The PDK used here is ASAP7 with modified .lib files: the timing, capacitance and power values were changed, while the .lef, .gds and wire RC files are unchanged. All results below are for the modified .lib, and differ from what the original PDK gives.

## src/rtl/abz_quad_decoder.sv

```systemverilog
// abz_quad_decoder: quadrature (A/B/Z) encoder position decoder.
//
// Purpose:
//   Turns the asynchronous A/B/Z encoder lines into a position count. It
//   supports x1/x2/x4 decoding, wrap at CNT_MAX, Z-index loading (continuous
//   or one-shot homing), an init load, a count snapshot and a sticky flag for
//   illegal transitions.
//
// Ports:
//   CLK, RST           clock; synchronous active-high reset
//   A_IN, B_IN, Z_IN   asynchronous encoder inputs
//   MODE               00 = x1, 01 = x2, 1x = x4
//   Z_MODE             0 = load on every qualified Z, 1 = one-shot homing
//   ARM_IN             rising edge arms one-shot homing
//   EN_INIT_IN         rising edge loads INIT_COUNT
//   INIT_COUNT         value loaded by EN_INIT_IN
//   POS_OFFSET         value loaded on a Z load
//   CNT_MAX            wrap limit of the count
//   LATCH_IN           rising edge takes a snapshot of the count
//   ERR_CLR            level; clears ERR
//   CNT_OUT            live position
//   LATCHED_CNT_OUT    snapshot value; LATCH_VLD pulses for one cycle with it
//   Z_LATCHED_CNT      count value just before the most recent Z load
//   DIR_OUT            last direction (1 = up)
//   HOMED              one-shot homing has completed
//   ERR                sticky flag for an illegal A/B transition
//   WRAP_UP, WRAP_DN   one-cycle wrap pulses
module abz_quad_decoder #(
  parameter int BIT_LENGTH = 16,
  parameter int FILT_LEN   = 3
) (
  input  logic                  CLK,
  input  logic                  RST,
  input  logic                  A_IN,
  input  logic                  B_IN,
  input  logic                  Z_IN,
  input  logic [1:0]            MODE,
  input  logic                  Z_MODE,
  input  logic                  ARM_IN,
  input  logic                  EN_INIT_IN,
  input  logic [BIT_LENGTH-1:0] INIT_COUNT,
  input  logic [BIT_LENGTH-1:0] POS_OFFSET,
  input  logic [BIT_LENGTH-1:0] CNT_MAX,
  input  logic                  LATCH_IN,
  input  logic                  ERR_CLR,
  output logic [BIT_LENGTH-1:0] CNT_OUT,
  output logic [BIT_LENGTH-1:0] LATCHED_CNT_OUT,
  output logic                  LATCH_VLD,
  output logic [BIT_LENGTH-1:0] Z_LATCHED_CNT,
  output logic                  DIR_OUT,
  output logic                  HOMED,
  output logic                  ERR,
  output logic                  WRAP_UP,
  output logic                  WRAP_DN
);

  // Bit order in the 3-bit vectors: [0] = A, [1] = B, [2] = Z.
  logic [2:0] sync1, sync2;
  logic [2:0] flt;
  logic [2:0] flt_q, flt_qq;

  always_ff @(posedge CLK) begin
    if (RST) begin
      sync1 <= '0;
      sync2 <= '0;
    end else begin
      sync1 <= {Z_IN, B_IN, A_IN};
      sync2 <= sync1;
    end
  end

  // The glitch filter adopts a new level only after FILT_LEN consecutive
  // cycles of that level. Any return to the current level restarts the run.
  if (FILT_LEN == 0) begin : g_nofilt
    assign flt = sync2;
  end else begin : g_filt
    localparam int CW = (FILT_LEN > 1) ? $clog2(FILT_LEN) : 1;
    for (genvar i = 0; i < 3; i++) begin : g_ch
      logic [CW-1:0] run_cnt;
      logic          lvl;
      always_ff @(posedge CLK) begin
        if (RST) begin
          run_cnt <= '0;
          lvl     <= 1'b0;
        end else if (sync2[i] == lvl) begin
          run_cnt <= '0;
        end else if (run_cnt == CW'(FILT_LEN - 1)) begin
          lvl     <= sync2[i];
          run_cnt <= '0;
        end else begin
          run_cnt <= run_cnt + CW'(1);
        end
      end
      assign flt[i] = lvl;
    end
  end

  logic en_prev, arm_prev, latch_prev, hist_vld, armed;

  // Edge detection uses a registered copy of the filtered levels. This extra
  // stage places the count update FILT_LEN+3 edges after the input is first
  // sampled.
  logic a_lvl, b_lvl, a_edge, b_edge, illegal, x4_evt, x4_up;
  logic z_rise, z_fall, qual_z, z_load;
  logic step_en, step_up;
  logic init_rise, arm_rise, latch_rise;

  assign a_lvl   = flt_q[0];
  assign b_lvl   = flt_q[1];
  assign a_edge  = flt_q[0] ^ flt_qq[0];
  assign b_edge  = flt_q[1] ^ flt_qq[1];
  assign illegal = a_edge & b_edge;
  assign x4_evt  = a_edge ^ b_edge;
  // An A edge counts up when the new A and B differ. A B edge counts up when
  // they match.
  assign x4_up   = a_edge ? (a_lvl ^ b_lvl) : ~(a_lvl ^ b_lvl);

  always_comb begin
    step_en = 1'b0;
    step_up = 1'b0;
    case (MODE)
      2'b00: begin
        step_en = a_edge & ~b_edge & ~b_lvl;
        step_up = a_lvl;
      end
      2'b01: begin
        step_en = a_edge & ~b_edge;
        step_up = x4_up;
      end
      default: begin
        step_en = x4_evt;
        step_up = x4_up;
      end
    endcase
  end

  assign z_rise = flt_q[2] & ~flt_qq[2];
  assign z_fall = ~flt_q[2] & flt_qq[2];
  assign qual_z = DIR_OUT ? z_rise : z_fall;
  assign z_load = qual_z & (~Z_MODE | armed);

  // hist_vld blocks false rising edges on the first cycle after reset when a
  // synchronous control input is already high.
  assign init_rise  = EN_INIT_IN & ~en_prev & hist_vld;
  assign arm_rise   = ARM_IN & ~arm_prev & hist_vld;
  assign latch_rise = LATCH_IN & ~latch_prev & hist_vld;

  always_ff @(posedge CLK) begin
    if (RST) begin
      flt_q           <= '0;
      flt_qq          <= '0;
      en_prev         <= 1'b0;
      arm_prev        <= 1'b0;
      latch_prev      <= 1'b0;
      hist_vld        <= 1'b0;
      armed           <= 1'b0;
      CNT_OUT         <= '0;
      LATCHED_CNT_OUT <= '0;
      LATCH_VLD       <= 1'b0;
      Z_LATCHED_CNT   <= '0;
      DIR_OUT         <= 1'b0;
      HOMED           <= 1'b0;
      ERR             <= 1'b0;
      WRAP_UP         <= 1'b0;
      WRAP_DN         <= 1'b0;
    end else begin
      flt_q      <= flt;
      flt_qq     <= flt_q;
      en_prev    <= EN_INIT_IN;
      arm_prev   <= ARM_IN;
      latch_prev <= LATCH_IN;
      hist_vld   <= 1'b1;
      WRAP_UP    <= 1'b0;
      WRAP_DN    <= 1'b0;
      LATCH_VLD  <= latch_rise;

      if (latch_rise) LATCHED_CNT_OUT <= CNT_OUT;
      if (x4_evt)     DIR_OUT <= x4_up;

      if (illegal)      ERR <= 1'b1;
      else if (ERR_CLR) ERR <= 1'b0;

      if (init_rise) begin
        CNT_OUT <= INIT_COUNT;
      end else if (z_load) begin
        CNT_OUT       <= POS_OFFSET;
        Z_LATCHED_CNT <= CNT_OUT;
        if (Z_MODE) begin
          armed <= 1'b0;
          HOMED <= 1'b1;
        end
      end else if (step_en) begin
        if (step_up) begin
          if (CNT_OUT >= CNT_MAX) begin
            CNT_OUT <= '0;
            WRAP_UP <= 1'b1;
          end else begin
            CNT_OUT <= CNT_OUT + BIT_LENGTH'(1);
          end
        end else begin
          if (CNT_OUT == '0) begin
            CNT_OUT <= CNT_MAX;
            WRAP_DN <= 1'b1;
          end else begin
            CNT_OUT <= CNT_OUT - BIT_LENGTH'(1);
          end
        end
      end

      // A re-arm that lands on the same cycle as a homing load wins, so the
      // request is never lost.
      if (arm_rise) begin
        armed <= 1'b1;
        HOMED <= 1'b0;
      end
    end
  end

endmodule
```

## config.mk

```make
export PLATFORM = asap7
export DESIGN_NAME = abz_quad_decoder
export DESIGN_NICKNAME = d
export VERILOG_FILES = /design/src/rtl/abz_quad_decoder.sv
export SDC_FILE = /design/constraint.sdc
export NUM_CORES = 1
export LEC_CHECK = 0
export BUFFER_PORTS_ARGS = -buffer_cell BUFx2_ASAP7_75t_R
export CAP_MARGIN = 25
export CORE_ASPECT_RATIO = 1.25
export CORE_MARGIN = 1
export CORE_UTILIZATION = 51
export CORNER = TC
export DETAILED_ROUTE_END_ITERATION = 6
export PLACE_DENSITY = 0.9
export RECOVER_POWER = 25
export SETUP_SLACK_MARGIN = 15.0
export SLEW_MARGIN = 30
export SYNTH_ARGS = -nofsm -noshare
export SYNTH_HDL_FRONTEND = slang
export SYNTH_SLANG_ARGS = --single-unit
export TC_NLDM_LIB_FILES = /design/modified/asap7sc7p5t_AO_RVT_TT_nldm_211120.lib /design/modified/asap7sc7p5t_INVBUF_RVT_TT_nldm_220122.lib /design/modified/asap7sc7p5t_OA_RVT_TT_nldm_211120.lib /design/modified/asap7sc7p5t_SIMPLE_RVT_TT_nldm_211120.lib /design/modified/asap7sc7p5t_SEQ_RVT_TT_nldm_220123.lib
```

## constraint.sdc

```tcl
# times in ps, capacitances in fF
create_clock -name CLK -period 260 [get_ports CLK]
set_clock_uncertainty 5 [all_clocks]
set_input_delay 52 -clock CLK [delete_from_list [all_inputs] [get_ports CLK]]
set_output_delay 52 -clock CLK [all_outputs]
set_load 3 [all_outputs]
```

## asap7_excerpts/config.mk

```make
# Excerpt of asap7/config.mk
# The design's config.mk overrides what is set with ?=.
export DONT_USE_CELLS          = *x1p*_ASAP7* *xp*_ASAP7*
export DONT_USE_CELLS          += SDF* ICG*
export IO_PLACER_H             ?= M4
export IO_PLACER_V             ?= M5
export PLACE_DENSITY ?= 0.60
export MIN_ROUTING_LAYER       ?= M2
export MIN_CLK_ROUTING_LAYER   ?= M4
export MAX_ROUTING_LAYER       ?= M7
```

## asap7_excerpts/tech.lef

```lef
# Excerpt of asap7/lef/asap7_tech_1x_201209.lef
LAYER M2
  TYPE ROUTING ;
  DIRECTION HORIZONTAL ;
  WIDTH 0.018 ;
  PITCH 0.045 0.036 ;
END M2
LAYER M3
  TYPE ROUTING ;
  DIRECTION VERTICAL ;
  PITCH 0.036 ;
  WIDTH 0.018 ;
END M3
LAYER M4
  TYPE ROUTING ;
  DIRECTION HORIZONTAL ;
  PITCH 0.048 ;
  WIDTH 0.024 ;
END M4
LAYER M5
  TYPE ROUTING ;
  DIRECTION VERTICAL ;
  PITCH 0.048 ;
  WIDTH 0.024 ;
END M5
LAYER M6
  TYPE ROUTING ;
  DIRECTION HORIZONTAL ;
  PITCH 0.064 ;
  WIDTH 0.032 ;
END M6
LAYER M7
  TYPE ROUTING ;
  DIRECTION VERTICAL ;
  PITCH 0.064 ;
  WIDTH 0.032 ;
  TYPE ROUTING ;
  DIRECTION VERTICAL ;
END M7
# Excerpt of asap7/lef/asap7sc7p5t_28_R_1x_220121a.lef
SITE asap7sc7p5t
  CLASS CORE ;
  SIZE 0.054 BY 0.270 ;
END asap7sc7p5t
```

## asap7_excerpts/setRC.tcl

```tcl
# Excerpt of asap7/setRC.tcl
# Resistance in kohm and capacitance in fF, per um of wire. Final timing uses extracted values instead.
set_layer_rc -layer M2 -resistance 4.62311E-02 -capacitance 1.84542E-01
set_layer_rc -layer M3 -resistance 3.63251E-02 -capacitance 1.53955E-01
set_layer_rc -layer M4 -resistance 2.03083E-02 -capacitance 1.89434E-01
set_layer_rc -layer M5 -resistance 1.93005E-02 -capacitance 1.71593E-01
set_layer_rc -layer M6 -resistance 1.18619E-02 -capacitance 1.76146E-01
set_layer_rc -layer M7 -resistance 1.25311E-02 -capacitance 1.47030E-01
set_wire_rc -signal -resistance 3.23151E-02 -capacitance 1.73323E-01
set_wire_rc -clock -resistance 5.13971E-02 -capacitance 1.44549E-01
```

## asap7_excerpts/modified/cells.lib

```liberty
/* modified .lib: these are not the original PDK's values */
/* An excerpt, not the whole library; the values are the modified ones that the flow read. Cells:
   for some kinds of gate, the type with the most instances after synthesis (run 1). Some cells of
   the worst setup path after layout (run 1) are included. Delay tables are given for some arcs of
   that path, cut to the rows and columns near its slews and loads. Of an arc's conditions, only
   those that set its delay on the path are kept. The other tables are samples, cut to their first
   index points. Units and nominal conditions, the same in each file, are given once. Other cells,
   attributes and tables are omitted. */
/* /design/modified/asap7sc7p5t_AO_RVT_TT_nldm_211120.lib (modified) */
library (asap7sc7p5t_AO_RVT_TT_nldm_211120) {
  delay_model : table_lookup;
  capacitive_load_unit (1,ff);
  leakage_power_unit : "1pW";
  time_unit : "1ps";
  voltage_unit : "1V";
  nom_voltage : 0.7;
  lu_table_template (delay_template_7x7_x1) {
    variable_1 : input_net_transition;
    variable_2 : total_output_net_capacitance;
  }
  cell (AO21x1_ASAP7_75t_R) {
    area : 0.08748;
    leakage_power () {
      value : 76.4398;
    }
    pin (Y) {
      direction : output;
      function : "(A1 * A2) + (B)";
      max_capacitance : 46.08;
      timing () {
        related_pin : "B";
        timing_sense : positive_unate;
        timing_type : combinational;
        when : "(!A1 * A2)";
        cell_fall (delay_template_7x7_x1) {
          index_1 ("5, 10");
          index_2 ("0.72, 1.44");
          values ( \
            "18.729, 21.4751", \
            "19.8526, 22.5989" \
          );
        }
      }
    }
    pin (A1) {
      direction : input;
      capacitance : 0.689471;
    }
    pin (A2) {
      direction : input;
      capacitance : 0.706825;
    }
    pin (B) {
      direction : input;
      capacitance : 0.707714;
    }
  }
}
/* /design/modified/asap7sc7p5t_INVBUF_RVT_TT_nldm_220122.lib (modified) */
library (asap7sc7p5t_INVBUF_RVT_TT_nldm_211120) {
  lu_table_template (delay_template_7x7_x1) {
    variable_1 : input_net_transition;
    variable_2 : total_output_net_capacitance;
  }
  cell (BUFx2_ASAP7_75t_R) {
    area : 0.0729;
    leakage_power () {
      value : 115.962;
    }
    pin (Y) {
      direction : output;
      function : "A";
      max_capacitance : 92.16;
    }
    pin (A) {
      direction : input;
      capacitance : 0.534279;
    }
  }
  cell (BUFx3_ASAP7_75t_R) {
    area : 0.08748;
    pin (Y) {
      direction : output;
      function : "A";
      max_capacitance : 92.16;
      timing () {
        related_pin : "A";
        timing_sense : positive_unate;
        timing_type : combinational;
        cell_rise (delay_template_7x7_x1) {
          index_1 ("10, 20");
          index_2 ("2.88, 5.76, 11.52");
          values ( \
            "11.7019, 14.2331, 18.964", \
            "13.6624, 16.1766, 20.8567" \
          );
        }
      }
    }
    pin (A) {
      direction : input;
      capacitance : 0.62959;
    }
  }
  cell (INVx1_ASAP7_75t_R) {
    area : 0.04374;
    leakage_power () {
      value : 42.9734;
    }
    pin (Y) {
      direction : output;
      function : "!A";
      max_capacitance : 46.08;
      timing () {
        related_pin : "A";
        timing_sense : negative_unate;
        timing_type : combinational;
        cell_rise (delay_template_7x7_x1) {
          index_1 ("5, 10");
          index_2 ("0.72, 1.44, 2.88");
          values ( \
            "4.3515, 6.19999, 9.81256", \
            "5.4806, 7.31802, 10.9071" \
          );
        }
      }
    }
    pin (A) {
      direction : input;
      capacitance : 0.632327;
    }
  }
}
/* /design/modified/asap7sc7p5t_OA_RVT_TT_nldm_211120.lib (modified) */
library (asap7sc7p5t_OA_RVT_TT_nldm_211120) {
  lu_table_template (delay_template_7x7_x1) {
    variable_1 : input_net_transition;
    variable_2 : total_output_net_capacitance;
  }
  power_lut_template (power_template_7x7_x1) {
    variable_1 : input_transition_time;
    variable_2 : total_output_net_capacitance;
  }
  cell (OA211x2_ASAP7_75t_R) {
    area : 0.11664;
    leakage_power () {
      value : 128.341;
    }
    pin (Y) {
      direction : output;
      function : "(A1 * B * C) + (A2 * B * C)";
      max_capacitance : 92.16;
      timing () {
        related_pin : "A2";
        timing_sense : positive_unate;
        timing_type : combinational;
        cell_fall (delay_template_7x7_x1) {
          index_1 ("5, 10, 20, 40, 80");
          index_2 ("1.44, 2.88, 5.76");
          values ( \
            "17.6724, 19.8958, 23.4562", \
            "18.4167, 20.6335, 24.1868", \
            "20.0444, 22.2587, 25.8165", \
            "23.7742, 25.9612, 29.5205", \
            "29.8447, 32.1437, 35.8023" \
          );
        }
      }
      internal_power () {
        related_pin : "C";
        when : "(!A1 * A2 * B)";
        rise_power (power_template_7x7_x1) {
          index_1 ("5, 10");
          index_2 ("1.44, 2.88, 5.76");
          values ( \
            "0.136838, 0.141333, 0.147076", \
            "0.135405, 0.140001, 0.146138" \
          );
        }
      }
    }
    pin (A1) {
      direction : input;
      capacitance : 0.488092;
    }
    pin (A2) {
      direction : input;
      capacitance : 0.516908;
    }
    pin (B) {
      direction : input;
      capacitance : 0.393812;
    }
    pin (C) {
      direction : input;
      capacitance : 0.404454;
    }
  }
}
/* /design/modified/asap7sc7p5t_SIMPLE_RVT_TT_nldm_211120.lib (modified) */
library (asap7sc7p5t_SIMPLE_RVT_TT_nldm_211120) {
  lu_table_template (delay_template_7x7_x1) {
    variable_1 : input_net_transition;
    variable_2 : total_output_net_capacitance;
  }
  power_lut_template (power_template_7x7_x1) {
    variable_1 : input_transition_time;
    variable_2 : total_output_net_capacitance;
  }
  cell (AND2x2_ASAP7_75t_R) {
    area : 0.08748;
    leakage_power () {
      value : 197.718;
    }
    pin (Y) {
      direction : output;
      function : "(A * B)";
      max_capacitance : 92.16;
    }
    pin (A) {
      direction : input;
      capacitance : 0.550992;
    }
    pin (B) {
      direction : input;
      capacitance : 0.600007;
    }
  }
  cell (AND5x2_ASAP7_75t_R) {
    area : 0.2916;
    pin (Y) {
      direction : output;
      function : "(A * B * C * D * E)";
      max_capacitance : 368.64;
      timing () {
        related_pin : "E";
        timing_sense : positive_unate;
        timing_type : combinational;
        cell_rise (delay_template_7x7_x1) {
          index_1 ("20, 40");
          index_2 ("5.76, 11.52, 23.04");
          values ( \
            "40.0587, 50.0341, 68.0945", \
            "42.3569, 52.3263, 70.3837" \
          );
        }
      }
    }
    pin (A) {
      direction : input;
      capacitance : 1.13705;
    }
    pin (B) {
      direction : input;
      capacitance : 1.08183;
    }
    pin (C) {
      direction : input;
      capacitance : 1.11471;
    }
    pin (D) {
      direction : input;
      capacitance : 1.08028;
    }
    pin (E) {
      direction : input;
      capacitance : 1.06582;
    }
  }
  cell (MAJx2_ASAP7_75t_R) {
    area : 0.13122;
    leakage_power () {
      value : 200.574;
    }
    pin (Y) {
      direction : output;
      function : "(A * B) + (A * C) + (B * C)";
      max_capacitance : 92.16;
      timing () {
        related_pin : "A";
        timing_sense : positive_unate;
        timing_type : combinational;
        cell_rise (delay_template_7x7_x1) {
          index_1 ("5, 10, 20");
          index_2 ("1.44, 2.88, 5.76");
          values ( \
            "23.551, 27.7301, 34.8258", \
            "25.1542, 29.3249, 36.4203", \
            "28.6696, 32.824, 39.9185" \
          );
        }
      }
    }
    pin (A) {
      direction : input;
      capacitance : 0.705189;
    }
    pin (B) {
      direction : input;
      capacitance : 1.3307;
    }
    pin (C) {
      direction : input;
      capacitance : 1.13163;
    }
  }
  cell (NAND2x1_ASAP7_75t_R) {
    area : 0.08748;
    leakage_power () {
      value : 72.9884;
    }
    pin (Y) {
      direction : output;
      function : "(!A) + (!B)";
      max_capacitance : 46.08;
      timing () {
        related_pin : "A";
        timing_sense : negative_unate;
        timing_type : combinational;
        cell_fall (delay_template_7x7_x1) {
          index_1 ("10, 20, 40, 80");
          index_2 ("11.52, 23.04");
          values ( \
            "27.0922, 49.4587", \
            "28.7817, 51.1737", \
            "32.1575, 54.5595", \
            "38.5242, 61.027" \
          );
        }
      }
    }
    pin (A) {
      direction : input;
      capacitance : 0.910968;
    }
    pin (B) {
      direction : input;
      capacitance : 0.911105;
    }
  }
  cell (NOR2x1_ASAP7_75t_R) {
    area : 0.08748;
    leakage_power () {
      value : 105.861;
    }
    pin (Y) {
      direction : output;
      function : "(!A * !B)";
      max_capacitance : 46.08;
      timing () {
        related_pin : "A";
        timing_sense : negative_unate;
        timing_type : combinational;
        cell_rise (delay_template_7x7_x1) {
          index_1 ("5, 10, 20");
          index_2 ("0.72, 1.44");
          values ( \
            "8.83134, 11.501", \
            "10.2621, 12.9529", \
            "12.5337, 15.5278" \
          );
        }
      }
    }
    pin (A) {
      direction : input;
      capacitance : 1.20163;
    }
    pin (B) {
      direction : input;
      capacitance : 1.22062;
    }
  }
  cell (OR3x1_ASAP7_75t_R) {
    area : 0.08748;
    leakage_power () {
      value : 103.726;
    }
    pin (Y) {
      direction : output;
      function : "(A) + (B) + (C)";
      max_capacitance : 46.08;
      timing () {
        related_pin : "A";
        timing_sense : positive_unate;
        timing_type : combinational;
        cell_rise (delay_template_7x7_x1) {
          index_1 ("5, 10, 20");
          index_2 ("0.72, 1.44");
          values ( \
            "10.3777, 12.7647", \
            "11.6847, 14.0672", \
            "13.9272, 16.3155" \
          );
        }
      }
    }
    pin (A) {
      direction : input;
      capacitance : 0.733471;
    }
    pin (B) {
      direction : input;
      capacitance : 0.685797;
    }
    pin (C) {
      direction : input;
      capacitance : 0.686152;
    }
  }
  cell (XNOR2x2_ASAP7_75t_R) {
    area : 0.16038;
    leakage_power () {
      value : 151.384;
    }
    pin (Y) {
      direction : output;
      function : "(A * B) + (!A * !B)";
      max_capacitance : 92.16;
      timing () {
        related_pin : "A";
        timing_sense : positive_unate;
        timing_type : combinational;
        when : "B";
        cell_rise (delay_template_7x7_x1) {
          index_1 ("5, 10, 20");
          index_2 ("1.44, 2.88");
          values ( \
            "19.4394, 22.72", \
            "20.4643, 23.7446", \
            "22.46, 25.7294" \
          );
        }
      }
      internal_power () {
        related_pin : "B";
        when : "!A";
        rise_power (power_template_7x7_x1) {
          index_1 ("5, 10");
          index_2 ("1.44, 2.88");
          values ( \
            "0.528866, 0.537331", \
            "0.524591, 0.532705" \
          );
        }
      }
    }
    pin (A) {
      direction : input;
      capacitance : 1.245;
    }
    pin (B) {
      direction : input;
      capacitance : 1.20365;
    }
  }
}
/* /design/modified/asap7sc7p5t_SEQ_RVT_TT_nldm_220123.lib (modified) */
library (asap7sc7p5t_SEQ_RVT_TT_nldm_220123) {
  lu_table_template (delay_template_7x7) {
    variable_1 : input_net_transition;
    variable_2 : total_output_net_capacitance;
  }
  power_lut_template (passive_power_template_7x1) {
    variable_1 : input_transition_time;
  }
  cell (DFFHQNx1_ASAP7_75t_R) {
    area : 0.2916;
    leakage_power () {
      value : 289.469;
    }
    pin (QN) {
      direction : output;
      function : "IQN";
      max_capacitance : 46.08;
      timing () {
        related_pin : "CLK";
        timing_sense : non_unate;
        timing_type : rising_edge;
        cell_rise (delay_template_7x7) {
          index_1 ("10, 20");
          index_2 ("1.44, 2.88, 5.76");
          values ( \
            "31.024, 35.6281, 43.3455", \
            "32.9147, 37.5182, 45.2362" \
          );
        }
      }
    }
    pin (CLK) {
      direction : input;
      capacitance : 0.569683;
      internal_power () {
        when : "(!D * !QN)";
        fall_power (passive_power_template_7x1) {
          index_1 ("5, 10");
          values ( \
            "0.734511, 0.730118" \
          );
        }
      }
    }
    pin (D) {
      direction : input;
      capacitance : 0.670586;
    }
    ff (IQN,IQNN) {
      clocked_on : "CLK";
      next_state : "!D";
    }
  }
}
```

(results with the modified .lib)
== Word level (Yosys, flattened, before mapping) ==
Cells that the tools add are included.
Storage, ports and cells
  logic and storage cells: 107
  ROM bits: 0
  memories kept: 0
  flip-flop bits (word level): 80
  RAM bits: 0
  output and inout bits: 54
  bits in latches: 0
Cells by class
  reductions and logical operators: 18
  add/sub/neg operators: 5
  $mul: 0
  shift operators: 0
  eq/ne operators: 8
  bitwise gates (word level): 32
  $lt $le $gt $ge: 1
  multiplexer cells: 19
  div/mod/pow operators: 0
Operators with widths (count)
  $mux W16: 6
  $add A16 B1 Y16 const B: 1
  $ge A16 B16 Y1: 1
  $logic_not A16 Y1: 1
  $sub A16 B1 Y16 const B: 1
  $not A1 Y1: 15
  $and A1 B1 Y1: 12
  $mux W1: 12
  $reduce_or A5 Y1: 2
  $reduce_or A3 Y1: 3
  $reduce_and A2 Y1: 4
  $add A2 B1 Y2 const B: 3
  $eq A2 B2 Y1 const B: 3
  $reduce_and A3 Y1: 2
  $reduce_bool A2 Y1: 3
  $xor A1 B1 Y1: 4
  $eq A1 B1 Y1: 3
  $reduce_bool A3 Y1: 1
  $eq A2 B1 Y1 const B: 1
  $logic_not A2 Y1: 1
  $ne A2 B1 Y1 const B: 1
  $pmux W1 S2: 1
  $reduce_or A2 Y1: 1
  $or A1 B1 Y1: 1

== Longest topological paths before layout ==
Gate-level depths: netlist (run 1).
  word-level depth: 8
  depth in mapped cells: 9

== Least setup slack after synthesis (run 1) ==
No wires, ideal clock.
  kind: reg2reg
  start: register CNT_OUT[4]
  end: register CNT_OUT[14]
  cell stages (with the launch flop): 8
  arrival time: 236.3 ps
  required time: 242.4 ps
  clock period less this slack: 253.9 ps
  setup slack: 6.1 ps
  cell sequence: DFFHQNx1 BUFx6f OR5x1 OR3x2 OR5x1 XNOR2x1 OR4x1 AOI221x1
Between the ends
  longest elaborated chain between the ends: 6
  elaborated cells on any way between the ends: 10
Ends and longest elaborated chain
  start, declared: RTL line 46  | output logic [BIT_LENGTH-1:0] CNT_OUT,
  start signal, assigned: RTL line 198  | CNT_OUT <= CNT_OUT + BIT_LENGTH'(1);
  start signal, assigned: RTL line 205  | CNT_OUT <= CNT_OUT - BIT_LENGTH'(1);
  $sub A16 B1 Y16 (tied with other cells): RTL line 205
  $mux W16 (on tied branches): RTL line 201, 194
  $mux W16 (*): RTL line 193  | if (step_up) begin
  $mux W16 (*): RTL line 192  | end else if (step_en) begin
  $mux W16 (*): RTL line 185  | end else if (z_load) begin
  $mux W16 (*): RTL line 183  | if (init_rise) begin
Every way passes the cells marked *; elsewhere a longest branch is shown, timed or not. The select of a mux whose other input is x is not followed.
A chain may end at the register's enable or synchronous reset.

== Final worst setup path (run 1) ==
  start: register CNT_OUT[3]
  end: register CNT_OUT[3]
Same word-level chain as after synthesis.

== Use of the excerpt's cells after synthesis (run 1) ==
Instances and area
  DFFHQNx1: count 80, area 23.328 µm²
  INVx1: count 69, area 3.018 µm²
  OA211x2: count 55, area 6.415 µm²
  BUFx2: count 49, area 3.572 µm²
  OR3x1: count 34, area 2.974 µm²
  XNOR2x2: count 28, area 4.491 µm²
  NAND2x1: count 28, area 2.449 µm²
  NOR2x1: count 28, area 2.449 µm²
  AND2x2: count 20, area 1.750 µm²
  AO21x1: count 16, area 1.400 µm²
  MAJx2: count 4, area 0.525 µm²
  BUFx3: count 1, area 0.087 µm²
  types not in the excerpt (26): count 168, area 21.185 µm²
  all cells: count 580, area 73.644 µm²

== Worst setup path after layout (run 1), arc by arc ==
Extracted parasitics: loads include the wires, and delays are computed at the effective capacitance, not at the whole load.
Launch
  kind: reg2reg
  launch clock arrival: 37.6 ps
Arc by arc
  DFFHQNx1: pins CLK to QN, transitions rise to rise, wire delay to the input 0.0 ps, input slew 17.9 ps, load 1.46 fF, arc delay 32.6 ps, arrival at the output 70.2 ps
  BUFx3: pins A to Y, transitions rise to rise, wire delay to the input 0.1 ps, input slew 14.4 ps, load 9.52 fF, arc delay 17.7 ps, arrival at the output 88.0 ps
  AND5x1: pins D to Y, transitions rise to rise, wire delay to the input 0.7 ps, input slew 20.3 ps, load 2.38 fF, arc delay 37.3 ps, arrival at the output 126.0 ps
  AND5x2: pins E to Y, transitions rise to rise, wire delay to the input 0.4 ps, input slew 23.2 ps, load 7.38 fF, arc delay 42.2 ps, arrival at the output 168.7 ps
  NAND2x1: pins A to Y, transitions rise to fall, wire delay to the input 1.7 ps, input slew 34.5 ps, load 13.72 fF, arc delay 34.2 ps, arrival at the output 204.6 ps
  OA211x2: pins A2 to Y, transitions fall to fall, wire delay to the input 3.2 ps, input slew 64.9 ps, load 1.17 fF, arc delay 27.1 ps, arrival at the output 234.9 ps
  AO21x1: pins B to Y, transitions fall to fall, wire delay to the input 0.2 ps, input slew 8.1 ps, load 0.58 fF, arc delay 18.9 ps, arrival at the output 254.0 ps
  OA211x2: pins A2 to Y, transitions fall to fall, wire delay to the input 0.0 ps, input slew 8.0 ps, load 0.75 fF, arc delay 17.0 ps, arrival at the output 271.1 ps
At the end point
  arrival time: 271.1 ps
  required time: 292.0 ps
  setup slack: 20.8 ps

(results with the modified .lib)
==> impl_metrics.csv, run 1 <==
group,metric,value,unit
outcome,outcome,"finished, final reports clean",
cells_and_area,instances_no_fill,797,
global_routing,grt_pass1_vias,5735,
detailed_routing,num_vias,5953,
yosys,yosys_warnings,1,
yosys,synth_seq_cells,80,
yosys,ys_seq_area_share,31.7,%
power,p_int,733,uW
power,p_per_area,11700,nW/um^2
placed_design,pre_cts_slack,3.34,ps
timing,drv_slew,0,
timing,relSlewSlack,71.3,%
critical_path,cpLargestDelayFamily,"simple AND/OR/NAND/NOR gates",
clock_network,cts_setup_buffers,0,
detailed_routing,wire_per_inst,2.20,um
clock_network,path_clk_slew,18,ps
critical_path,worstReg2RegStart,"CNT_OUT[3]$_SDFFE_PP0P_",
timing,period_share,92.0,%
critical_path,r2r-end,"CNT_OUT[3]$_SDFFE_PP0P_",
clock_network,cts-root-buf,"BUFx4",
yosys,yosysMostFrequentCell,"DFFHQNx1",
detailed_routing,wl_m3,905,um
critical_path,cp_slowest_cell,"AND5x2",
critical_path,crit_type,"flop to flop",
clock_network,cts_tree,"done",
yosys,synth_cell_types,38,
floorplanning,fp.dieW,12.7,um
placed_design,io_buffer_count,113,
power,pwr-share-comb,23.5,%
timing,hold_viol_final,0,
timing,setup_ws,20.8,ps
critical_path,crit_path_start_kind,"flop",
detailed_routing,m2_length,555,um
detailed_routing,first_iter_violations,103,
critical_path,ff2ff_path_depth,7,
clock_network,clk_path_buf_depth,2,
min_path,worstHoldStart,"A_IN",
detailed_routing,routed_wl,1.75,mm
clock_network,cts_hold_buf,0,
global_routing,track_usage,10.7,%
job,cap_violations,0,
cells_and_area,multi_input_area,43.7,um^2
power,p_leak,0.0786,uW
yosys,syn_nets,640,
clock_network,ctsResizeCount,0,
floorplanning,rows,49,
min_path,whs_endpoint,"sync1[0]$_SDFF_PP0_",
cells_and_area,drive_above_1_share,46.4,%
critical_path,crit_path_max_incr_delay,42,ps
placed_design,hpwl,1.37,mm
yosys,synth_area,73.6,um^2
critical_path,path_cells,"BUFx3 > AND5x1 > AND5x2 > NAND2x1 > OA211x2 > AO21x1 > OA211x2",
cells_and_area,seqCellArea,23.3,um^2
cells_and_area,layout.nets,754,
placed_design,place.gp.congestion,0.595,
critical_path,critPathRequiredTime,292,ps
detailed_routing,drcViolationCount,0,
timing,fmax,4180,MHz
critical_path,crit_buf_inv,1,
critical_path,r2r_slack,21,ps
yosys,synth_common_cells,"80 x DFFHQNx1, 69 x INVx1, 55 x OA211x2",
power,p_seq_share,48.7,%
detailed_routing,dr_wl_m4,189,um
global_routing,grt_max_degree,42,
cells_and_area,final_util,61.6,%
floorplanning,fp.dieH,15.4,um
yosys,synthTopCellsByArea,"DFFHQNx1 32%, OA211x2 8.7%, XNOR2x2 6.1%",
global_routing,grt_first_pass_wirelength,2.75,mm
timing,fin_crit,239,ps
floorplanning,fp.dieArea,197,um^2
global_routing,gr-total-overflow,0,
timing,setup_viol,0,
clock_network,insertion_delay,39,ps
min_path,min_path_type,"primary input to flop",
timing,fin_setup_tns,0,ps
timing,tightest_slew,91.9,ps
detailed_routing,via_per_inst,7.47,
yosys,synth_top_area_cell,"DFFHQNx1",
clock_network,numClockSinks,80,
detailed_routing,top_layer,"M5",
critical_path,arrival,271,ps
placed_design,placed_cells,781,
cells_and_area,syn2layout_area_growth,18.3,%
yosys,synthCells,580,
power,power_switching,288,uW
yosys,synth_top_area_share,31.7,%
cells_and_area,n_antenna_cell,0,
clock_network,numCtsBuffers,9,
critical_path,cp-end-kind,"flop",
floorplanning,start_util,52.1,%
detailed_routing,firstDrtPassIters,4,
timing,rsz0062_at_grt,"false",
critical_path,path_max_fanout,12,
detailed_routing,ant_nets,0,
clock_network,cts-htree-levels,3,
power,switching_share,28.2,%
min_path,hold_depth,2,
yosys,synth-async-reset-ratio,0,%
cells_and_area,fillCellCount,707,
power,ir_drop,0.00671,V
floorplanning,io_pins,114,
yosys,syn_area_per_cell,0.127,um^2
yosys,synth_flop_cell,"DFFHQNx1",
floorplanning,fp.coreArea,141,um^2
critical_path,crit_top_cell,"OA211x2",
power,power_frac_clock,27.8,%
## final cells by class
| type | instances | share of cell area, % |
|---|---|---|
| Multi-Input combinational cell | 380 | 50.1 |
| Sequential cell | 80 | 26.8 |
| Timing Repair Buffer | 154 | 13.7 |
| Inverter | 69 | 3.47 |
| Tap cell | 98 | 3.28 |
| Clock buffer | 13 | 2.03 |
| Clock inverter | 3 | 0.569 |
## cells by family (layout without fill, tap and decap cells)
| group | after synthesis | after routing | share of synthesized area (%) |
|---|---|---|---|
| AOI/OAI and AO/OA | 146 | 146 | 25.9 |
| xor gates and xnor gates | 35 | 35 | 7.66 |
| adders and majority gates | 4 | 4 | 0.713 |
| buffers and inverters | 120 | 239 | 9.27 |
| DFF | 80 | 80 | 31.7 |
| and+or+nand+nor | 195 | 195 | 24.8 |
## routing by layer
| layer | vias up | global-route usage [%] |
|---|---|---|
| M3 | 423 | 23.3 |
| M5 | 0 | 4.64 |
| M6 | 0 | 0 |
| M1 | 2286 | - |
| M7 | - | 0 |
| M2 | 3146 | 21.3 |
| M4 | 98 | 2.64 |
## worst max-delay path by stage
stage / startpoint / end / cells after the start
finish: CNT_OUT[3]$_SDFFE_PP0P_ / CNT_OUT[3]$_SDFFE_PP0P_ / 7
global route: CNT_OUT[3]$_SDFFE_PP0P_ / CNT_OUT[13]$_SDFFE_PP0P_ / 7
CTS: CNT_OUT[3]$_SDFFE_PP0P_ / CNT_OUT[13]$_SDFFE_PP0P_ / 7
detailed placement: CNT_MAX[15] / WRAP_UP$_SDFF_PP0_ / 7
global placement: CNT_MAX[15] / WRAP_UP$_SDFF_PP0_ / 7
floorplan: CNT_OUT[1]$_SDFFE_PP0P_ / CNT_OUT[14]$_SDFFE_PP0P_ / 7
## layout by cell type (no fill, tap or decap), types with 3 or more instances in the layout
master | Yosys | layout
DFFHQNx1 | 80 | 80
OR3x1 | 34 | 34
OA22x2 | 12 | 12
AND4x1 | 16 | 16
AO211x2 | 4 | 4
BUFx4 | 0 | 11
NAND2x1 | 28 | 28
OA211x2 | 55 | 55
AOI211x1 | 8 | 8
BUFx6f | 1 | 3
XOR2x2 | 5 | 5
XNOR2x2 | 28 | 28
BUFx2 | 49 | 115
MAJx2 | 4 | 4
OA21x2 | 10 | 10
OR4x1 | 22 | 22
AND3x1 | 20 | 20
NOR2x1 | 28 | 28
AOI221x1 | 9 | 9
OA31x2 | 3 | 3
AND2x2 | 20 | 20
AO21x1 | 16 | 16
BUFx3 | 1 | 36
OR2x2 | 9 | 9
OR5x1 | 6 | 6
AND5x1 | 8 | 7
AOI21x1 | 15 | 15
INVx1 | 69 | 69
OAI21x1 | 6 | 6
NAND3x1 | 3 | 3
## power by group through the flow
stage,Combinational (uW),Clock [uW],Sequential (uW)
floorplan,184,0,510
global placement,235,0,513
detailed placement,238,0,513
CTS,239,284,498
global route,248,296,497
finish,240,283,497
## stage by stage
| step | hold WS (ps) | power (uW) | cell area [um^2] |
|---|---|---|---|
| after global placement | 26.8 | 748 | 84.9 |
| after detailed placement | 27.2 | 751 | 84.9 |
| final | 22.3 | 1020 | 87.1 |
| after global routing | 20.2 | 1040 | 87.1 |
| after floorplan | 26.3 | 694 | 73.8 |
| after CTS | 21.7 | 1020 | 87.1 |
## state kept, by name, summed over array words and instances (netlist names)
name,count
latch_prev,1
arm_prev,1
LATCH_VLD,1
Z_LATCHED_CNT,16
g_filt.g_ch.lvl,3
WRAP_UP,1
flt_q,3
WRAP_DN,1
en_prev,1
hist_vld,1
ERR,1
sync1,3
armed,1
HOMED,1
flt_qq,3
CNT_OUT,16
sync2,3
LATCHED_CNT_OUT,16
DIR_OUT,1
g_filt.g_ch.run_cnt,6
## worst register-to-register path, stage by stage, from the launching register on
cell      delay (ps)
DFFHQNx1          33
BUFx3             18
AND5x1            38
AND5x2            43
NAND2x1           36
OA211x2           30
AO21x1            19
OA211x2           17
Power figures use the tool's default switching activity.
==> inputs of run 2 (changes only) <==
==> constraint.sdc (replaced) <==
# times in ps, capacitances in fF
create_clock -name CLK -period 260 [get_ports CLK]
set_clock_uncertainty 5 [all_clocks]
set_input_delay 13 -clock CLK [delete_from_list [all_inputs] [get_ports CLK]]
set_output_delay 13 -clock CLK [all_outputs]
set_load 3 [all_outputs]
(results with the modified .lib)
==> run 2 against run 1 <==
  * Non-clock buffer count up 14
  * Critical path depth up 2
  * Die area unchanged
  * Sequential cell count unchanged
  * Critical path type unchanged
  * Utilization up 0.40 points
  * Count of clock-buffer cells in the layout down 2
  * Clock power down 9.2%
  * First-iteration DRC count up 33%
  * Setup slack about the same
==> impl_metrics.csv, run 2 (synthesis gave the netlist of run 1 again) <==
group,metric,value,unit
power,p_leak,0.0787,uW
detailed_routing,first_iter_violations,137,
critical_path,critPathRequiredTime,288,ps
clock_network,ctsResizeCount,0,
detailed_routing,routed_wl,1.75,mm
floorplanning,fp.coreArea,141,um^2
global_routing,gr-total-overflow,0,
placed_design,io_buffer_count,113,
timing,tightest_slew,131,ps
clock_network,cts_hold_buf,18,
cells_and_area,multi_input_area,43.7,um^2
timing,fin_setup_tns,0,ps
placed_design,place.gp.congestion,0.633,
clock_network,cts-htree-levels,3,
power,p_per_area,11400,nW/um^2
floorplanning,io_pins,114,
detailed_routing,via_per_inst,7.43,
timing,fin_crit,239,ps
global_routing,grt_pass1_vias,5777,
floorplanning,fp.dieW,12.7,um
clock_network,numCtsBuffers,9,
critical_path,path_max_fanout,10,
cells_and_area,final_cell_mix,"131 x BUFx2, 80 x DFFHQNx1, 69 x INVx1",
timing,fmax,4180,MHz
power,ir_drop,0.00495,V
clock_network,cts_tree,"done",
clock_network,clk_path_buf_depth,2,
cells_and_area,layout.nets,768,
critical_path,crit_type,"flop to flop",
detailed_routing,firstDrtPassIters,4,
clock_network,cts-root-buf,"BUFx4",
job,cap_violations,0,
clock_network,numClockSinks,80,
timing,hold_viol_final,0,
floorplanning,start_util,52.1,%
global_routing,grt_first_pass_wirelength,2.74,mm
cells_and_area,drive_above_1_share,47.3,%
cells_and_area,reg.largest.list,"CNT_OUT: 16 flops, LATCHED_CNT_OUT: 16 flops, Z_LATCHED_CNT: 16 flops",
global_routing,grt_max_degree,33,
placed_design,hpwl,1.36,mm
timing,setup_viol,0,
global_routing,track_usage,10.6,%
min_path,min_path_type,"primary input to flop",
floorplanning,rows,49,
cells_and_area,final_common_cell,"BUFx2",
critical_path,crit_path_start_kind,"flop",
floorplanning,fp.dieH,15.4,um
critical_path,cp-end-kind,"flop",
timing,period_share,92.0,%
outcome,outcome,"finished, final reports clean",
clock_network,cts_setup_buffers,0,
detailed_routing,ant_nets,0,
timing,rsz0062_at_grt,"false",
floorplanning,fp.dieArea,197,um^2
detailed_routing,drcViolationCount,0,
timing,relSlewSlack,59.2,%
clock_network,path_clk_slew,17,ps
detailed_routing,wire_per_inst,2.16,um
critical_path,arrival,267,ps
cells_and_area,syn2layout_area_growth,19.0,%
cells_and_area,seqCellArea,23.3,um^2
cells_and_area,fillCellCount,684,
timing,drv_slew,0,
clock_network,insertion_delay,38,ps
detailed_routing,num_vias,6021,
cells_and_area,n_antenna_cell,0,
power,power,996,uW
## run 2: area by class of cell
type	instances	share of cell area, %
Sequential cell	80	26.6
Timing Repair Buffer	168	14.7
Tap cell	98	3.26
Clock buffer	11	1.58
Inverter	69	3.44
Multi-Input combinational cell	380	49.8
Clock inverter	4	0.649
## run 2: final timing paths
kind                                              start                        to  slack (ps)  depth (start not counted)
worst min-delay path                             ARM_IN        HOMED$_SDFFE_PP0P_           2                          4
worst max-delay path            CNT_OUT[2]$_SDFFE_PP0P_  CNT_OUT[10]$_SDFFE_PP0P_          21                          9
worst max register to register  CNT_OUT[2]$_SDFFE_PP0P_  CNT_OUT[10]$_SDFFE_PP0P_          21                          9
worst min register to register      sync1[2]$_SDFF_PP0_       sync2[2]$_SDFF_PP0_          25                          1
## run 2: stage by stage
step	cells	cell area, um^2	setup slack [ps]	utilization (%)	hold WS, ps
detailed placement	777	84.4	25.7	59.7	24.4
CTS	810	87.7	24.3	62.0	0.228
finish	810	87.7	20.8	62.0	1.94
global route	810	87.7	15.3	62.0	0.389
floorplan	580	73.8	16.0	-	14.3
global placement	777	84.4	26.3	59.7	24.0
## run 2: routing by layer
layer  global-route usage, %  routed length [um]
M6                         0                   0
M4                      3.34                 209
M7                         0                   0
M3                      22.6                 891
M2                      20.8                 534
M5                      4.89                 114
## run 2: report_power, final
group	internal [uW]	switching [uW]
Sequential	487	11.2
Combinational	115	126
Clock	105	152
## run 2: worst max-delay path: stages, from the launching register on
cell	delay, ps
DFFHQNx1	32
BUFx3	17
AND5x1	45
AND5x2	37
BUFx3	15
NAND2x1	19
BUFx3	22
NOR2x1	11
OA211x2	16
AOI221x1	13
